**config.mk**
```make
export PLATFORM = asap7
export DESIGN_NAME = pulse_gen_multi
export DESIGN_NICKNAME = d
export VERILOG_FILES = /design/src/rtl/pulse_gen_pkg.sv /design/src/rtl/pulse_gen_chan.sv /design/src/rtl/pulse_gen_multi.sv
export SDC_FILE = /design/constraint.sdc
export NUM_CORES = 1
export LEC_CHECK = 0
export BUFFER_PORTS_ARGS = -buffer_cell BUFx2_ASAP7_75t_R
export CORE_MARGIN = 0.5
export CORE_UTILIZATION = 60
export CORNER = TC
export DETAILED_ROUTE_END_ITERATION = 10
export HOLD_SLACK_MARGIN = 6.0
export PLACE_DENSITY = 0.86
export SLEW_MARGIN = 10
export SYNTH_ARGS = -nofsm -noshare
export SYNTH_HDL_FRONTEND = slang
export SYNTH_HIERARCHICAL = 1
export SYNTH_MINIMUM_KEEP_SIZE = 0
export SYNTH_SLANG_ARGS = --single-unit
```
**constraint.sdc**
```tcl
# times in ps, capacitances in fF
create_clock -name clk -period 670 [get_ports clk]
set_clock_uncertainty 20 [all_clocks]
set_input_delay 134 -clock clk [delete_from_list [all_inputs] [get_ports clk]]
set_output_delay 134 -clock clk [all_outputs]
set_load 1 [all_outputs]
```
**src/rtl/pulse_gen_pkg.sv**
```systemverilog
// Shared types and constants for the multi-channel pulse generator.
package pulse_gen_pkg;

  typedef enum logic [1:0] {
    IDLE = 2'd0,
    RUN  = 2'd1,
    SHOT = 2'd2
  } state_e;

  typedef enum logic {
    CONT    = 1'b0,
    ONESHOT = 1'b1
  } mode_e;

  localparam logic MODE_CONT    = 1'b0;
  localparam logic MODE_ONESHOT = 1'b1;

endpackage

```
**src/rtl/pulse_gen_chan.sv**
```systemverilog
// One pulse channel: continuous PWM-style pulse or one-shot of W cycles.
// Optional PULSE_GEN_MULTI_SYNC_EN adds sync_i (phase realign / shot abort).
//
// state | meaning
// IDLE  | disabled, or one-shot armed waiting for trigger
// RUN   | continuous: phase counter cycles 0..P-1, pulse high on phases 0..W-1
// SHOT  | one-shot in progress: pulse and busy high for W cycles
module pulse_gen_chan
  import pulse_gen_pkg::*;
#(
  parameter int CNT_W = 16
) (
  input  logic             clk,
  input  logic             rst_n,
  input  logic             en_i,
  input  logic             mode_i,
  input  logic [CNT_W-1:0] period_i,
  input  logic [CNT_W-1:0] width_i,
  input  logic             trig_i,
`ifdef PULSE_GEN_MULTI_SYNC_EN
  input  logic             sync_i,
`endif
  output logic             pulse_o,
  output logic             busy_o
);

  state_e           state_q, state_d;
  mode_e            mode_q, mode_d;
  logic [CNT_W-1:0] per_q, per_d, wid_q, wid_d, cnt_q, cnt_d;
  logic             pulse_q, pulse_d, busy_q, busy_d, en_q;
  logic [CNT_W-1:0] cnt_inc, per_last, wid_last;

  assign cnt_inc  = cnt_q + CNT_W'(1);
  // A zero period behaves as a period of one cycle.
  assign per_last = (per_q == '0) ? '0 : per_q - CNT_W'(1);
  assign wid_last = wid_q - CNT_W'(1);

  always_comb begin
    state_d = state_q;
    mode_d  = mode_q;
    per_d   = per_q;
    wid_d   = wid_q;
    cnt_d   = cnt_q;
    pulse_d = pulse_q;
    busy_d  = busy_q;
    if (!en_i) begin
      state_d = IDLE;
      cnt_d   = '0;
      pulse_d = 1'b0;
      busy_d  = 1'b0;
    end else if (!en_q) begin
      mode_d = mode_e'(mode_i);
      per_d  = period_i;
      wid_d  = width_i;
      cnt_d  = '0;
      busy_d = 1'b0;
      if (mode_i == MODE_ONESHOT) begin
        state_d = IDLE;
        pulse_d = 1'b0;
      end else begin
        state_d = RUN;
        pulse_d = (width_i != '0);
      end
`ifdef PULSE_GEN_MULTI_SYNC_EN
    end else if (sync_i) begin
      cnt_d  = '0;
      busy_d = 1'b0;
      if (state_q == RUN) begin
        pulse_d = (wid_q != '0);
      end else begin
        state_d = IDLE;
        pulse_d = 1'b0;
      end
`endif
    end else begin
      case (state_q)
        RUN: begin
          if (cnt_q == per_last) begin
            // Last cycle of the period: pick up the new period/width here.
            per_d   = period_i;
            wid_d   = width_i;
            cnt_d   = '0;
            pulse_d = (width_i != '0);
          end else begin
            cnt_d   = cnt_inc;
            pulse_d = (wid_q > cnt_inc);
          end
        end
        SHOT: begin
          if (cnt_q == wid_last) begin
            state_d = IDLE;
            cnt_d   = '0;
            pulse_d = 1'b0;
            busy_d  = 1'b0;
          end else begin
            cnt_d = cnt_inc;
          end
        end
        IDLE: begin
          if (trig_i && (wid_q != '0) && (mode_q == ONESHOT)) begin
            state_d = SHOT;
            cnt_d   = '0;
            pulse_d = 1'b1;
            busy_d  = 1'b1;
          end
        end
        default: begin
          state_d = IDLE;
          cnt_d   = '0;
          pulse_d = 1'b0;
          busy_d  = 1'b0;
        end
      endcase
    end
  end

  always_ff @(posedge clk or negedge rst_n) begin
    if (!rst_n) begin
      state_q <= IDLE;
      mode_q  <= CONT;
      per_q   <= '0;
      wid_q   <= '0;
      cnt_q   <= '0;
      pulse_q <= 1'b0;
      busy_q  <= 1'b0;
      en_q    <= 1'b0;
    end else begin
      state_q <= state_d;
      mode_q  <= mode_d;
      per_q   <= per_d;
      wid_q   <= wid_d;
      cnt_q   <= cnt_d;
      pulse_q <= pulse_d;
      busy_q  <= busy_d;
      en_q    <= en_i;
    end
  end

  assign pulse_o = pulse_q;
  assign busy_o  = busy_q;

endmodule

```
**src/rtl/pulse_gen_multi.sv**
```systemverilog
// NUM_CH independent pulse channels sharing one clock and reset.
// Optional PULSE_GEN_MULTI_SYNC_EN adds sync_start, broadcast to all channels.
module pulse_gen_multi
  import pulse_gen_pkg::*;
#(
  parameter int NUM_CH = 4,
  parameter int CNT_W  = 16
) (
  input  logic                    clk,
  input  logic                    rst_n,
  input  logic [NUM_CH-1:0]       ch_en,
  input  logic [NUM_CH-1:0]       cfg_mode,
  input  logic [NUM_CH*CNT_W-1:0] cfg_period,
  input  logic [NUM_CH*CNT_W-1:0] cfg_width,
  input  logic [NUM_CH-1:0]       trigger,
`ifdef PULSE_GEN_MULTI_SYNC_EN
  input  logic                    sync_start,
`endif
  output logic [NUM_CH-1:0]       pulse,
  output logic [NUM_CH-1:0]       busy
);

  for (genvar i = 0; i < NUM_CH; i++) begin : g_ch
    pulse_gen_chan #(
      .CNT_W(CNT_W)
    ) u_chan (
      .clk     (clk),
      .rst_n   (rst_n),
      .en_i    (ch_en[i]),
      .mode_i  (cfg_mode[i]),
      .period_i(cfg_period[i*CNT_W +: CNT_W]),
      .width_i (cfg_width[i*CNT_W +: CNT_W]),
      .trig_i  (trigger[i]),
`ifdef PULSE_GEN_MULTI_SYNC_EN
      .sync_i  (sync_start),
`endif
      .pulse_o (pulse[i]),
      .busy_o  (busy[i])
    );
  end

endmodule

```
## Yosys cells after proc, flatten, opt, wreduce, memory -nomap -nowiden

Index checks and enable logic that the tools add are counted.

- Equality and inequality tests: 36
- Add/subtract/negate cells: 12
- Order comparisons: 4
- Muxes and demuxes: 116
- Reduce and logical (&&, ||, !) cells: 40
- Bitwise gates (word level): 4

Operators with widths:

| cell | count |
|---|---|
| 2-to-1 mux 16 bit | 48 |
| one-hot mux 16 bit (3 select lines) | 4 |
| equality test 16 bit | 8 |
| nonzero test 16 bit | 8 |
| subtractor 16 x 1 -> 16 bit, second input constant | 8 |
| adder 16 x 1 -> 16 bit, second input constant | 4 |
| > comparator 16 bit | 4 |
| logical NOT 16 bit | 4 |
| 2-to-1 mux 1 bit | 36 |
| 2-to-1 mux 2 bit | 16 |
| != test 4 bit, second input constant | 8 |
| one-hot mux 1 bit (3 select lines) | 8 |
| one-hot mux 2 bit (3 select lines) | 4 |
| AND reduction 3 bit | 8 |
| != test 2 bit, second input constant | 8 |
| AND reduction 2 bit | 8 |
| != test 3 bit, second input constant | 4 |
| equality test 2 x 1 -> 1 bit, second input constant | 4 |
| equality test 2 bit, second input constant | 4 |
| logical AND 1 bit | 8 |
| logical NOT 2 bit | 4 |
| NOT 1 bit | 4 |

- Input bits: 142
- Logic and storage cells: 244
- Register bits after elaboration: 216
- Output and inout bits: 8

## Logic depth before layout (Yosys ltp)

Gate-level depths: netlist (run 1).

- Depth after elaboration: 7
- Depth in mapped cells: 13
- Depth with buffers taken out: 10

## Hierarchy

Netlist (run 1), hierarchy kept.

By module, submodules not included:

| module | times used | area an instance (µm²) | cells each |
|---|---|---|---|
| pulse_gen_chan (g_ch[0].u_chan ...) | 3 | 68.074 | 517 |
| pulse_gen_chan (g_ch[3].u_chan) | 1 | 67.578 | 521 |

## Worst setup path before layout (run 1)

No wires, ideal clock.

- Path type: flip-flop to flip-flop
- From: register g_ch[3].u_chan.per_q[0]
- To: register g_ch[3].u_chan.per_q[0]
- Required time: 631.2 ps
- Stages on the path, launching flop included: 13
- Clock period less this slack: 485.8 ps
- Slack: 184.2 ps
- Data arrival time: 447.0 ps
- Library setup time: 18.8 ps
- Cells stage by stage: DFFASRHQNx1 AND4x2 AND4x2 BUFx6f NOR3x1 OR3x1 OR5x1 OR5x1 AO21x1 BUFx3 BUFx6f NAND2x1 OA21x2

- Cells in the longest elaborated chain, start to end: 5

RTL lines:

| what | line | text |
|---|---|---|
| from (decl) | pulse_gen_chan.sv:29 | `logic [CNT_W-1:0] per_q, per_d, wid_q, wid_d, cnt_q, cnt_d;` |
| from (signal assigned) | pulse_gen_chan.sv:130 | `per_q <= per_d;` |
| subtractor 16 x 1 -> 16 bit or logical NOT 16 bit (tied branches) | pulse_gen_chan.sv:35 | `assign per_last = (per_q == '0) ? '0 : per_q - CNT_W'(1);` |
| 2-to-1 mux 16 bit * | pulse_gen_chan.sv:35 |  |
| equality test 16 bit * | pulse_gen_chan.sv:78 | `if (cnt_q == per_last) begin` |
| != test 2 bit (no line) * | - |  |
| AND reduction 3 bit (no line) * | - |  |

Mark *: on every way between the ends. The rest lies on a longest branch, timed or not.
A chain may end at the register's enable or synchronous reset.

## Worst setup path in the final report (run 1)

- From: register g_ch[3].u_chan.per_q[1]
- To: register g_ch[3].u_chan.wid_q[3]

- Cells in the longest elaborated chain, start to end: 5

RTL lines:

| what | line | text |
|---|---|---|
| subtractor 16 x 1 -> 16 bit or logical NOT 16 bit (tied branches) | pulse_gen_chan.sv:35 |  |
| 2-to-1 mux 16 bit * | pulse_gen_chan.sv:35 |  |
| equality test 16 bit * | pulse_gen_chan.sv:78 |  |
| != test 2 bit (no line) * | - |  |
| AND reduction 3 bit (no line) * | - |  |
| to (signal assigned) | pulse_gen_chan.sv:131 | `wid_q <= wid_d;` |
| to (decl) | pulse_gen_chan.sv:29 |  |

Marked as above.

==> results of run 1 <==
## sequential cells by signal, indices dropped and copies added (netlist names)
name / count
g_ch.u_chan/per_q: 64
g_ch.u_chan/pulse_o: 4
g_ch.u_chan/cnt_q: 64
g_ch.u_chan/en_q: 4
g_ch.u_chan/state_q: 8
g_ch.u_chan/mode_q: 4
g_ch.u_chan/wid_q: 64
## through the flow
step                total power, mW  hold WS (ps)  utilization, %  area (µm²)  worst slack [ps]
global route                   1.10          8.97            65.3         292              55.3
CTS                            1.07          13.2            65.3         292              73.0
finish                         1.07          15.4            65.3         292              65.4
global placement              0.689          37.5            63.5         284              90.5
floorplan                     0.657          35.4               -         281               184
detailed placement            0.696          38.9            63.5         284              79.5
## cell usage after synthesis (14+ instances only)
cell	n
AND2x2	76
AND3x1	152
AND4x1	72
AND5x1	26
AO21x1	208
AO21x2	31
AO221x1	29
AO32x1	32
AOI21x1	24
BUFx2	84
BUFx3	17
BUFx4f	14
BUFx6f	34
DFFASRHQNx1	212
INVx1	163
NAND2x1	153
NAND3x1	18
NOR2x1	62
NOR3x1	23
OA211x2	38
OA21x2	143
OAI21x1	44
OR2x2	25
OR3x1	74
OR4x1	31
OR5x1	16
XNOR2x2	99
XOR2x2	37
## kinds of logic (layout without fill, tap and decap cells)
| logic type | after synthesis | in the layout | synth area share, % |
|---|---|---|---|
| buffers and inverters | 318 | 383 | 8.02 |
| other | 4 | 212 | 0.0644 |
| adder cells (fa/ha/maj) | 12 | 12 | 0.579 |
| flip-flops | 212 | 212 | 29.6 |
| AO/OA/AOI/OAI | 615 | 615 | 25.2 |
| AND/OR/NAND/NOR | 768 | 768 | 28.1 |
| XOR/XNOR | 143 | 143 | 8.48 |
## worst max-delay path, cell delays in order (launching register included)
cell and delay, ps:
DFFASRHQNx1 87, AND4x2 76, AND4x2 75, AOI211x1 25, XNOR2x2 31, OR5x1 48, OR5x1 47, AO21x2 68
BUFx3 55, NAND2x1 18, OA21x2 24
## layer usage
layer,up-vias,global-route usage [%]
M1,7721,-
M2,11300,30.3
M3,1437,28.6
M4,135,2.08
M5,0,2.04
M6,0,0
M7,-,0
## worst max-delay path by stage
stage                                                to  slack [ps]  depth (start not counted)
CTS                 g_ch[3].u_chan/wid_q[5]$_DFFE_PN0P_          73                         10
global placement    g_ch[3].u_chan/wid_q[0]$_DFFE_PN0P_          91                         10
detailed placement  g_ch[3].u_chan/wid_q[5]$_DFFE_PN0P_          79                         10
floorplan           g_ch[3].u_chan/per_q[0]$_DFFE_PN0P_         184                         12
finish              g_ch[3].u_chan/wid_q[3]$_DFFE_PN0P_          65                         10
global route        g_ch[3].u_chan/wid_q[5]$_DFFE_PN0P_          55                         10
## layout make-up
type	instances	area (µm²)	area share, %
multi-input cells	1538	169	58.1
repair buffers	167	12.7	4.37
clock inverters	2	0.175	0.0600
clock buffers	48	7.95	2.72
flip-flops and latches	212	80.4	27.5
well taps	156	4.55	1.56
inverters	166	7.30	2.50
tie cells	212	9.27	3.18
## power groups by stage
stage	Combinational (mW)	Clock, mW	Sequential [mW]
floorplan	0.294	0	0.363
global placement	0.299	0	0.390
detailed placement	0.305	0	0.391
CTS	0.306	0.375	0.385
global route	0.321	0.388	0.389
finish	0.308	0.372	0.386
==> summary.md, run 1 <==
| Metric | Value |
|---|---|
| Outcome | `completed` |
| Most frequent cells in the layout | `DFFASRHQNx1 (212), TIEHIx1 (212), AO21x1 (207), INVx1 (163), NAND2x1 (153)` |
| Dpl hpwl | `4160 µm` |
| Leak pwr | `214 nW` |
| Routability congestion estimate from global placement | `0.581` |
| Avg Cell Area, Syn | `0.131 µm²` |
| CP arrival | `668 ps` |
| Top Metal Used | `M5` |
| Post-route DRC | `0` |
| First-pass GRT wire length | `around 8900 µm` |
| Post-Syn Area | `272 µm²` |
| Post-CTS Resized | `0` |
| Largest net degree at the start of global routing | `between 100 and 150` |
| Nets@finish | `approximately 2.5k` |
| DRT M2 WL | `1900 µm` |
| Postcts setup bufs | `0` |
| TritonCTS clock tree | `done` |
| Relative slew slack | `32.3%` |
| IO buf count | `149` |
| Post-route setup TNS | `0 ps` |
| TritonCTS Buffers | `28` |
| Rows | `78` |
| Final Hold Viols | `0` |
| Flops & latches, synth | `212` |
| Synth async-reset ratio | `100%` |
| Layout area overhead | `7.37%` |
| Worst-Skew Late Latency | `approximately 100 ps` |
| Max Root-Sink Buffers | `3` |
| Synth top area share | `29.6%` |
| Max Cap Viol | `0` |
| Initial Util | `60.8%` |
| Hold_buf cts | `0` |
| Worst-path clk slew | `17 ps` |
| Area leader, netlist | `DFFASRHQNx1` |
| Synth cell types | `53` |
| CP startpoint | `g_ch[3].u_chan/per_q[1]$_DFFE_PN0P_` |
| Grt ovf | `0` |
| Yosys warns | `36` |
| Switching Fraction | `32.9%` |
| Pwr Density | `3650 nW/µm²` |
| Internal power | `approximately 710 µW` |
| Final Critical Period | `605 ps` |
| Vias in the first global route | `between 15k and 20k` |
| Core ar. | `447 µm²` |
| Syn Inst Count | `2,072` |
| Die Ht | `22.3 µm` |
| Startpoint Class | `register` |
| RSZ-0062 raised after global routing | `false` |
| Critical R2R Capture | `g_ch[3].u_chan/wid_q[3]$_DFFE_PN0P_` |
| Worst vdd ir | `between 2 and 2.5 mV` |
| WS Path Type | `register to register` |
| Die Width | `22.3 µm` |
| Fill cell count | `2,246` |
| Clk sinks | `about 210` |
| Worst path required time | `734 ps` |
| Pre-Repair DR Iteration Count | `6` |
| Dpl cells | `approximately 2.5k` |
| Seq/Total Area, Yosys | `29.6%` |
| F_max | `1.65 GHz` |
| Critical R2R Launch | `g_ch[3].u_chan/per_q[1]$_DFFE_PN0P_` |
| WL M3 | `approximately 3000 µm` |
| Min-Delay Path Class | `input port to async pin` |
| Drt wl/cell | `2.21 µm` |
| IO Pins | `150` |
| Worst slew pin tran | `around 220 ps` |
| Fin cells | `2,501` |
| Final slew viol count | `0` |
| Final wirelength | `approximately 5500 µm` |
| N_diodes | `0` |
| Share of the clock period used by the worst path | `about nine tenths` |
| Worst R2R Setup Slack | `65 ps` |
| DR vias | `20.6k` |
| Sequential share of power | `36.2%` |
| Final ANT Viol Nets | `0` |
| Synth top area cells | `DFFASRHQNx1 (30%), AO21x1 (6.7%), XNOR2x2 (5.8%), OA21x2 (5.4%), NAND2x1 (4.9%)` |
| Ratio of cells with drive above 1 in the final layout | `32.3%` |
| Crit. End Element | `register` |
| Root buffer cell | `BUFx4` |
| Setup violators final | `0` |
| Die area | `497 µm²` |
| Worst r2r path cells | `10` |
| Comb power frac | `28.9%` |
| DR iter-0 viols | `538` |
| Htree depth | `1` |
| Power share of the clock group | `34.9%` |
| Primary FF master, synth | `DFFASRHQNx1` |
| Net load switching power | `351 µW` |
| Via/cell ratio | `8.25` |
| Crit-path max FO | `27` |
| Total track usage | `13.0%` |
| WL M4 | `574 µm` |
No activity file was read; power rests on OpenSTA's default activity.
==> run 2: changes to the inputs <==
--- a/config.mk
+++ b/config.mk
@@ -11,7 +11,7 @@
 export CORNER = TC
 export DETAILED_ROUTE_END_ITERATION = 10
 export HOLD_SLACK_MARGIN = 6.0
-export PLACE_DENSITY = 0.86
+export PLACE_DENSITY_LB_ADDON = 0.15
 export SLEW_MARGIN = 10
 export SYNTH_ARGS = -nofsm -noshare
 export SYNTH_HDL_FRONTEND = slang
==> run 2 against run 1 <==
Clock-buffer cell count decreased by 2. Sequential share of layout area about the same. Global-route usage about the same. Critical endpoint is now g_ch[2].u_chan/wid_q[10]$_DFFE_PN0P_.
==> summary.md, run 2 (synthesized netlist as in run 1, its figures left out) <==
| Metric | Value |
|---|---|
| Postcts setup bufs | `0 (unchanged)` |
| Post-route DRC | `0 (unchanged)` |
| Final Hold Viols | `0 (unchanged)` |
| WL M3 | `2810 µm (was 2930 µm)` |
| Largest net degree at the start of global routing | `91 (was 102)` |
| IO buf count | `149 (unchanged)` |
| F_max | `1.67 GHz (was 1.65 GHz)` |
| Drt wl/cell | `2.19 µm (was 2.21 µm)` |
| Grt ovf | `0 (unchanged)` |
| Core ar. | `447 µm² (unchanged)` |
| Pwr Density | `3640 nW/µm² (was 3650 nW/µm²)` |
| Worst hold stages | `1` |
| Share of the clock period used by the worst path | `89.3% (was 90.2%)` |
| Max Cap Viol | `0 (unchanged)` |
| Worst r2r path cells | `11 (was 10)` |
| DP Worst Slack | `86.5 ps (was 79.5 ps)` |
| TritonCTS Buffers | `28 (unchanged)` |
| Worst vdd ir | `2.09 mV (was 2.20 mV)` |
| Pre-Repair DR Iteration Count | `4 (was 6)` |
| Rows | `78 (unchanged)` |
| Layout area overhead | `7.47% (was 7.37%)` |
| Relative slew slack | `26.2% (was 32.3%)` |
| DRT M2 WL | `2010 µm (was 1900 µm)` |
| Root buffer cell | `BUFx4 (unchanged)` |
| N_diodes | `0 (unchanged)` |
| Final ANT Viol Nets | `0 (unchanged)` |
| Clk sinks | `212 (unchanged)` |
| Startpoint Class | `register (unchanged)` |
| RSZ-0062 raised after global routing | `false (unchanged)` |
| Slack of the critical path | `71.8 ps (was 65.4 ps)` |
| Total track usage | `13.0% (about the same)` |
| Max Root-Sink Buffers | `3 (unchanged)` |
| Critical R2R Launch | `g_ch[2].u_chan/per_q[0]$_DFFE_PN0P_ (was g_ch[3].u_chan/per_q[1]$_DFFE_PN0P_)` |
| DP Area | `284 µm² (about the same)` |
| First-pass GRT wire length | `8840 µm (was 8880 µm)` |
| Htree depth | `1 (unchanged)` |
| Fin Hold WS | `18.3 ps (was 15.4 ps)` |
| DR iter-0 viols | `581 (was 538)` |
| Most frequent cells in the layout | `DFFASRHQNx1 (212), TIEHIx1 (212), AO21x1 (207), INVx1 (163), NAND2x1 (153) (unchanged)` |
| WL M4 | `551 µm (was 574 µm)` |
| Hold Crit Start | `ch_en[3]` |
| IO Pins | `150 (unchanged)` |
| Leak pwr | `215 nW (was 214 nW)` |
| Die Ht | `22.3 µm (unchanged)` |
| Routability congestion estimate from global placement | `0.580 (was 0.581)` |
| Worst R2R Setup Slack | `72 ps (was 65 ps)` |
| DR vias | `20.5k (was 20.6k)` |
| Worst-Skew Late Latency | `103 ps (about the same)` |
| Crit. End Element | `register (unchanged)` |
| TritonCTS clock tree | `done (unchanged)` |
| Multi-input logic area | `169 µm² (unchanged)` |
| Nets@finish | `2,470 (was 2,467)` |
| Critical R2R Capture | `g_ch[2].u_chan/wid_q[10]$_DFFE_PN0P_ (was g_ch[3].u_chan/wid_q[3]$_DFFE_PN0P_)` |
| Worst path required time | `732 ps (was 734 ps)` |
| Setup violators final | `0 (unchanged)` |
| WS Path Type | `register to register (unchanged)` |
| Final Critical Period | `598 ps (was 605 ps)` |
| Hold endpoint | `g_ch[3].u_chan/en_q$_DFF_PN0_` |
| Dpl hpwl | `4140 µm (was 4160 µm)` |
| Ratio of cells with drive above 1 in the final layout | `32.3% (about the same)` |
| Via/cell ratio | `8.19 (was 8.25)` |
| Post-CTS Resized | `0 (unchanged)` |
| Post-route setup TNS | `0 ps (unchanged)` |
| Fill cell count | `2,465 (was 2,246)` |
| Final wirelength | `5480 µm (was 5530 µm)` |
| Hold_buf cts | `0 (unchanged)` |
| Regs by FF count | `g_ch.u_chan/cnt_q: 64 flops, g_ch.u_chan/per_q: 64 flops, g_ch.u_chan/wid_q: 64 flops (unchanged)` |
| Die area | `497 µm² (unchanged)` |
| Vias in the first global route | `18.6k (was 18.7k)` |
| Sequential Area | `80.4 µm² (unchanged)` |
| Worst-path clk slew | `16 ps (was 17 ps)` |
| Outcome | `completed (unchanged)` |
| Final slew viol count | `0 (unchanged)` |
| CP arrival | `660 ps (was 668 ps)` |
| Worst slew pin tran | `236 ps (was 217 ps)` |
| Fin area | `292 µm² (about the same)` |
| Initial Util | `60.8% (unchanged)` |
| Min-Delay Path Class | `input port to register (was input port to async pin)` |
| Crit-path max FO | `23 (was 27)` |
| Die Width | `22.3 µm (unchanged)` |
## run 2: power by group
| part | switching [mW] | internal, mW | total, mW |
|---|---|---|---|
| clock network | 0.143 | 0.228 | 0.371 |
| logic | 0.140 | 0.167 | 0.307 |
| registers | 0.0646 | 0.321 | 0.386 |
| total | 0.347 | 0.716 | 1.06 |
## run 2: area by class of cell
class / instances / share of cell area [%]
multi-input cells: 1538 / 58.0
repair buffers: 170 / 4.47
clock inverters: 2 / 0.0699
inverters: 166 / 2.50
clock buffers: 46 / 2.71
tie cells: 212 / 3.17
well taps: 156 / 1.56
flip-flops and latches: 212 / 27.5
## run 2: per-layer routing
layer	track usage, %	up-vias	share of wire [%]
M1	-	7725	-
M7	0	-	0
M4	2.29	132	10
M6	0	0	0
M5	1.72	0	2.0
M3	27.6	1292	51
M2	31.4	11300	37
## run 2: how the worst max path moves through the flow
stage / from / endpoint / cells past startpoint
5_1_grt: g_ch[2].u_chan/per_q[0]$_DFFE_PN0P_ / g_ch[2].u_chan/wid_q[10]$_DFFE_PN0P_ / 11
3_3_place_gp: g_ch[2].u_chan/per_q[0]$_DFFE_PN0P_ / g_ch[2].u_chan/wid_q[10]$_DFFE_PN0P_ / 11
6_report: g_ch[2].u_chan/per_q[0]$_DFFE_PN0P_ / g_ch[2].u_chan/wid_q[10]$_DFFE_PN0P_ / 11
3_5_place_dp: g_ch[2].u_chan/per_q[0]$_DFFE_PN0P_ / g_ch[2].u_chan/wid_q[10]$_DFFE_PN0P_ / 11
4_1_cts: g_ch[2].u_chan/per_q[0]$_DFFE_PN0P_ / g_ch[2].u_chan/wid_q[10]$_DFFE_PN0P_ / 11
2_1_floorplan: g_ch[3].u_chan/per_q[0]$_DFFE_PN0P_ / g_ch[3].u_chan/per_q[0]$_DFFE_PN0P_ / 12
## run 2: metrics by stage
stage / total power, mW / std cells / util, %
global route: 1.10 / 2502 / 65.4
CTS: 1.06 / 2501 / 65.3
finish: 1.06 / 2502 / 65.4
global placement: 0.691 / 2453 / 63.5
floorplan: 0.657 / 2280 / -
detailed placement: 0.695 / 2453 / 63.5
## run 2: critical path: stages, from the launching register on
cell         delay, ps
DFFASRHQNx1         89
AND5x2              68
AND4x1              73
OA21x2              37
OA211x2             25
OA211x2             27
AND5x2              44
AO21x2              49
NAND2x2             49
BUFx6f              44
NAND2x1             16
OA21x2              25
==> run 3: changes to the inputs <==
--- a/config.mk
+++ b/config.mk
@@ -6,7 +6,6 @@
 export NUM_CORES = 1
 export LEC_CHECK = 0
 export BUFFER_PORTS_ARGS = -buffer_cell BUFx2_ASAP7_75t_R
-export CORE_MARGIN = 0.5
 export CORE_UTILIZATION = 60
 export CORNER = TC
 export DETAILED_ROUTE_END_ITERATION = 10
==> run 3 against run 2 <==
Combinational power hardly changed. First-iteration DRC count is 12% lower. Non-clock buffer count is 5 higher. Worst setup slack better by 4.8 ps. Register-to-register slack better by 5 ps. Routed wire length is 3.0% higher. Sequential power hardly changed. Core utilization is 0.091 points lower. Clock-buffer cell count is 2 lower. Total power is 2.7% lower.
==> summary.md, run 3 (synthesized netlist as in run 1, its figures left out) <==
| Metric | Value |
|---|---|
| Most frequent cells in the layout | `DFFASRHQNx1 (212), TIEHIx1 (212), AO21x1 (207), INVx1 (163) (was DFFASRHQNx1 (212), TIEHIx1 (212), AO21x1 (207), INVx1 (163), NAND2x1 (153))` |
| Worst-path clk slew | `15 ps (was 16 ps)` |
| CP startpoint | `g_ch[2].u_chan/per_q[0]$_DFFE_PN0P_ (unchanged)` |
| Fin cells | `2,505 (was 2,502)` |
| Root buffer cell | `BUFx4 (unchanged)` |
| Max Cap Viol | `0 (unchanged)` |
| Clk sinks | `212 (unchanged)` |
| Leak pwr | `215 nW (about the same)` |
| Final slew viol count | `0 (unchanged)` |
| Startpoint Class | `register (unchanged)` |
| Largest net degree at the start of global routing | `88 (was 91)` |
| Initial Util | `60.8% (unchanged)` |
| Via/cell ratio | `8.19 (about the same)` |
| Relative slew slack | `42.1% (was 26.2%)` |
| Final ANT Viol Nets | `0 (unchanged)` |
| Sequential share of power | `37.3% (was 36.3%)` |
| WL M3 | `2840 µm (was 2810 µm)` |
| CP delay by family, top | `simple AND/OR/NAND/NOR gates (unchanged)` |
| Regs by FF count | `g_ch.u_chan/cnt_q: 64 flops, g_ch.u_chan/per_q: 64 flops, g_ch.u_chan/wid_q: 64 flops (unchanged)` |
| CP endpoint | `g_ch[2].u_chan/per_q[7]$_DFFE_PN0P_ (was g_ch[2].u_chan/wid_q[10]$_DFFE_PN0P_)` |
| Buf+Inv Stages, Crit Path | `1 (unchanged)` |
| Post-route DRC | `0 (unchanged)` |
| Internal power | `690 µW (was 716 µW)` |
| Worst R2R Setup Slack | `77 ps (was 72 ps)` |
| Final wirelength | `5650 µm (was 5480 µm)` |
| IO Pins | `150 (unchanged)` |
| Critical path depth | `11 (unchanged)` |
| Grt ovf | `0 (unchanged)` |
| Hold_buf cts | `0 (unchanged)` |
| CP max-delay cell | `DFFASRHQNx1 (unchanged)` |
| Crit-path max cell delay | `88 ps (was 89 ps)` |
| N_diodes | `0 (unchanged)` |
| DR iter-0 viols | `514 (was 581)` |
| Share of the clock period used by the worst path | `88.6% (was 89.3%)` |
| Worst-Skew Late Latency | `103 ps (about the same)` |
| WL M4 | `582 µm (was 551 µm)` |
| Fin area | `292 µm² (about the same)` |
| Post-CTS Resized | `0 (unchanged)` |
| Postcts setup bufs | `0 (unchanged)` |
| Rows | `78 (unchanged)` |
| DRT M2 WL | `2090 µm (was 2010 µm)` |
| F_max | `1.69 GHz (was 1.67 GHz)` |
| CP arrival | `657 ps (was 660 ps)` |
| Routability congestion estimate from global placement | `0.568 (was 0.580)` |
| Dpl hpwl | `4220 µm (was 4140 µm)` |
| Net load switching power | `345 µW (was 347 µW)` |
| WS Path Type | `register to register (unchanged)` |
| Nets@finish | `2,475 (was 2,470)` |
| Die Ht | `23.3 µm (was 22.3 µm)` |
| Layout area overhead | `7.32% (was 7.47%)` |
| Dpl cells | `2,459 (was 2,453)` |
| Critical R2R Capture | `g_ch[2].u_chan/per_q[7]$_DFFE_PN0P_ (was g_ch[2].u_chan/wid_q[10]$_DFFE_PN0P_)` |
| Setup violators final | `0 (unchanged)` |
| First-pass GRT wire length | `8980 µm (was 8840 µm)` |
| IO buf count | `149 (unchanged)` |
| Htree depth | `1 (unchanged)` |
| Critical R2R Launch | `g_ch[2].u_chan/per_q[0]$_DFFE_PN0P_ (unchanged)` |
| Pwr Density | `3550 nW/µm² (was 3640 nW/µm²)` |
| Worst vdd ir | `1.73 mV (was 2.09 mV)` |
| DP Area | `284 µm² (about the same)` |
| Min-Delay Path Class | `input port to async pin (was input port to register)` |
| TritonCTS clock tree | `done (unchanged)` |
| Worst path required time | `734 ps (was 732 ps)` |
| Die area | `542 µm² (was 497 µm²)` |
| Worst slew pin tran | `185 ps (was 236 ps)` |
| Power share of the clock group | `32.9% (was 34.9%)` |
| Total track usage | `12.3% (was 13.0%)` |
| Crit-path cells | `AND5x2, AND4x1, OA21x2, OA211x2, OA211x2, AND5x2, AO21x2, NAND2x2, BUFx6f, NAND2x1, OA21x2 (unchanged)` |
| RSZ-0062 raised after global routing | `false (unchanged)` |
| Pre-Repair DR Iteration Count | `6 (was 4)` |
| Max Root-Sink Buffers | `3 (unchanged)` |
| Drt wl/cell | `2.25 µm (was 2.19 µm)` |
| Fin Hold WS | `17.7 ps (was 18.3 ps)` |
| Final Hold Viols | `0 (unchanged)` |
| Outcome | `completed (unchanged)` |
| Switching Fraction | `33.3% (was 32.7%)` |
| Ratio of cells with drive above 1 in the final layout | `32.4% (was 32.3%)` |
| Comb power frac | `29.8% (was 28.8%)` |
| Crit-path max FO | `37 (was 23)` |
| Core ar. | `447 µm² (unchanged)` |
| TritonCTS Buffers | `28 (unchanged)` |
| Crit. End Element | `register (unchanged)` |
| DR vias | `20.5k (about the same)` |
| Final Critical Period | `593 ps (was 598 ps)` |
| Post-route setup TNS | `0 ps (unchanged)` |
| Die Width | `23.3 µm (was 22.3 µm)` |
| Vias in the first global route | `18.4k (was 18.6k)` |
| Worst r2r path cells | `11 (unchanged)` |
## run 3: worst min path at each step
stage | start | cells after the start | slack [ps] | to
after floorplan | g_ch[3].u_chan/mode_q$_DFFE_PN0P_ | 1 | 35 | g_ch[3].u_chan/mode_q$_DFFE_PN0P_
after global placement | g_ch[2].u_chan/mode_q$_DFFE_PN0P_ | 1 | 37 | g_ch[2].u_chan/mode_q$_DFFE_PN0P_
after detailed placement | g_ch[1].u_chan/mode_q$_DFFE_PN0P_ | 1 | 38 | g_ch[1].u_chan/mode_q$_DFFE_PN0P_
after CTS | ch_en[3] | 1 | 14 | g_ch[3].u_chan/en_q$_DFF_PN0_
after global routing | ch_en[3] | 1 | 9 | g_ch[3].u_chan/en_q$_DFF_PN0_
final | rst_n | 1 | 18 | g_ch[0].u_chan/per_q[11]$_DFFE_PN0P_
## run 3: cell type report
cell class,instances,area (µm²)
well taps,156,4.55
fillers,2419,155
flip-flops and latches,212,80.4
repair buffers,175,13.5
tie cells,212,9.27
inverters,166,7.30
multi-input cells,1538,169
clock buffers,44,7.09
clock inverters,2,0.160
## run 3: per-layer routing
layer	GRT usage (%)	vias up	part of all wire, %
M5	1.86	0	2.4
M3	25.5	1311	50
M6	0	0	0
M1	-	7733	-
M7	0	-	0
M2	30.3	11300	37
M4	2.26	133	10
## run 3: metrics by stage
stage	worst slack [ps]	power, mW	util, %
6_report	76.7	1.03	65.3
5_1_grt	62.5	1.07	65.3
4_1_cts	85.7	1.04	65.3
3_5_place_dp	91.4	0.697	63.6
3_3_place_gp	97.5	0.692	63.6
2_1_floorplan	184	0.657	-
## run 3: power groups by stage
stage               logic [mW]  clock network (mW)  registers (mW)
floorplan                0.294                   0           0.363
global placement         0.302                   0           0.390
detailed placement       0.306                   0           0.391
CTS                      0.307               0.345           0.385
global route             0.323               0.358           0.389
finish                   0.308               0.341           0.386
## run 3: worst register-to-register path, stage delays in order (launching register included)
cell         delay, ps
DFFASRHQNx1         88
AND5x2              68
AND4x1              74
OA21x2              38
OA211x2             25
OA211x2             28
AND5x2              44
AO21x2              49
NAND2x2             42
BUFx6f              42
NAND2x1             34
OA21x2              24
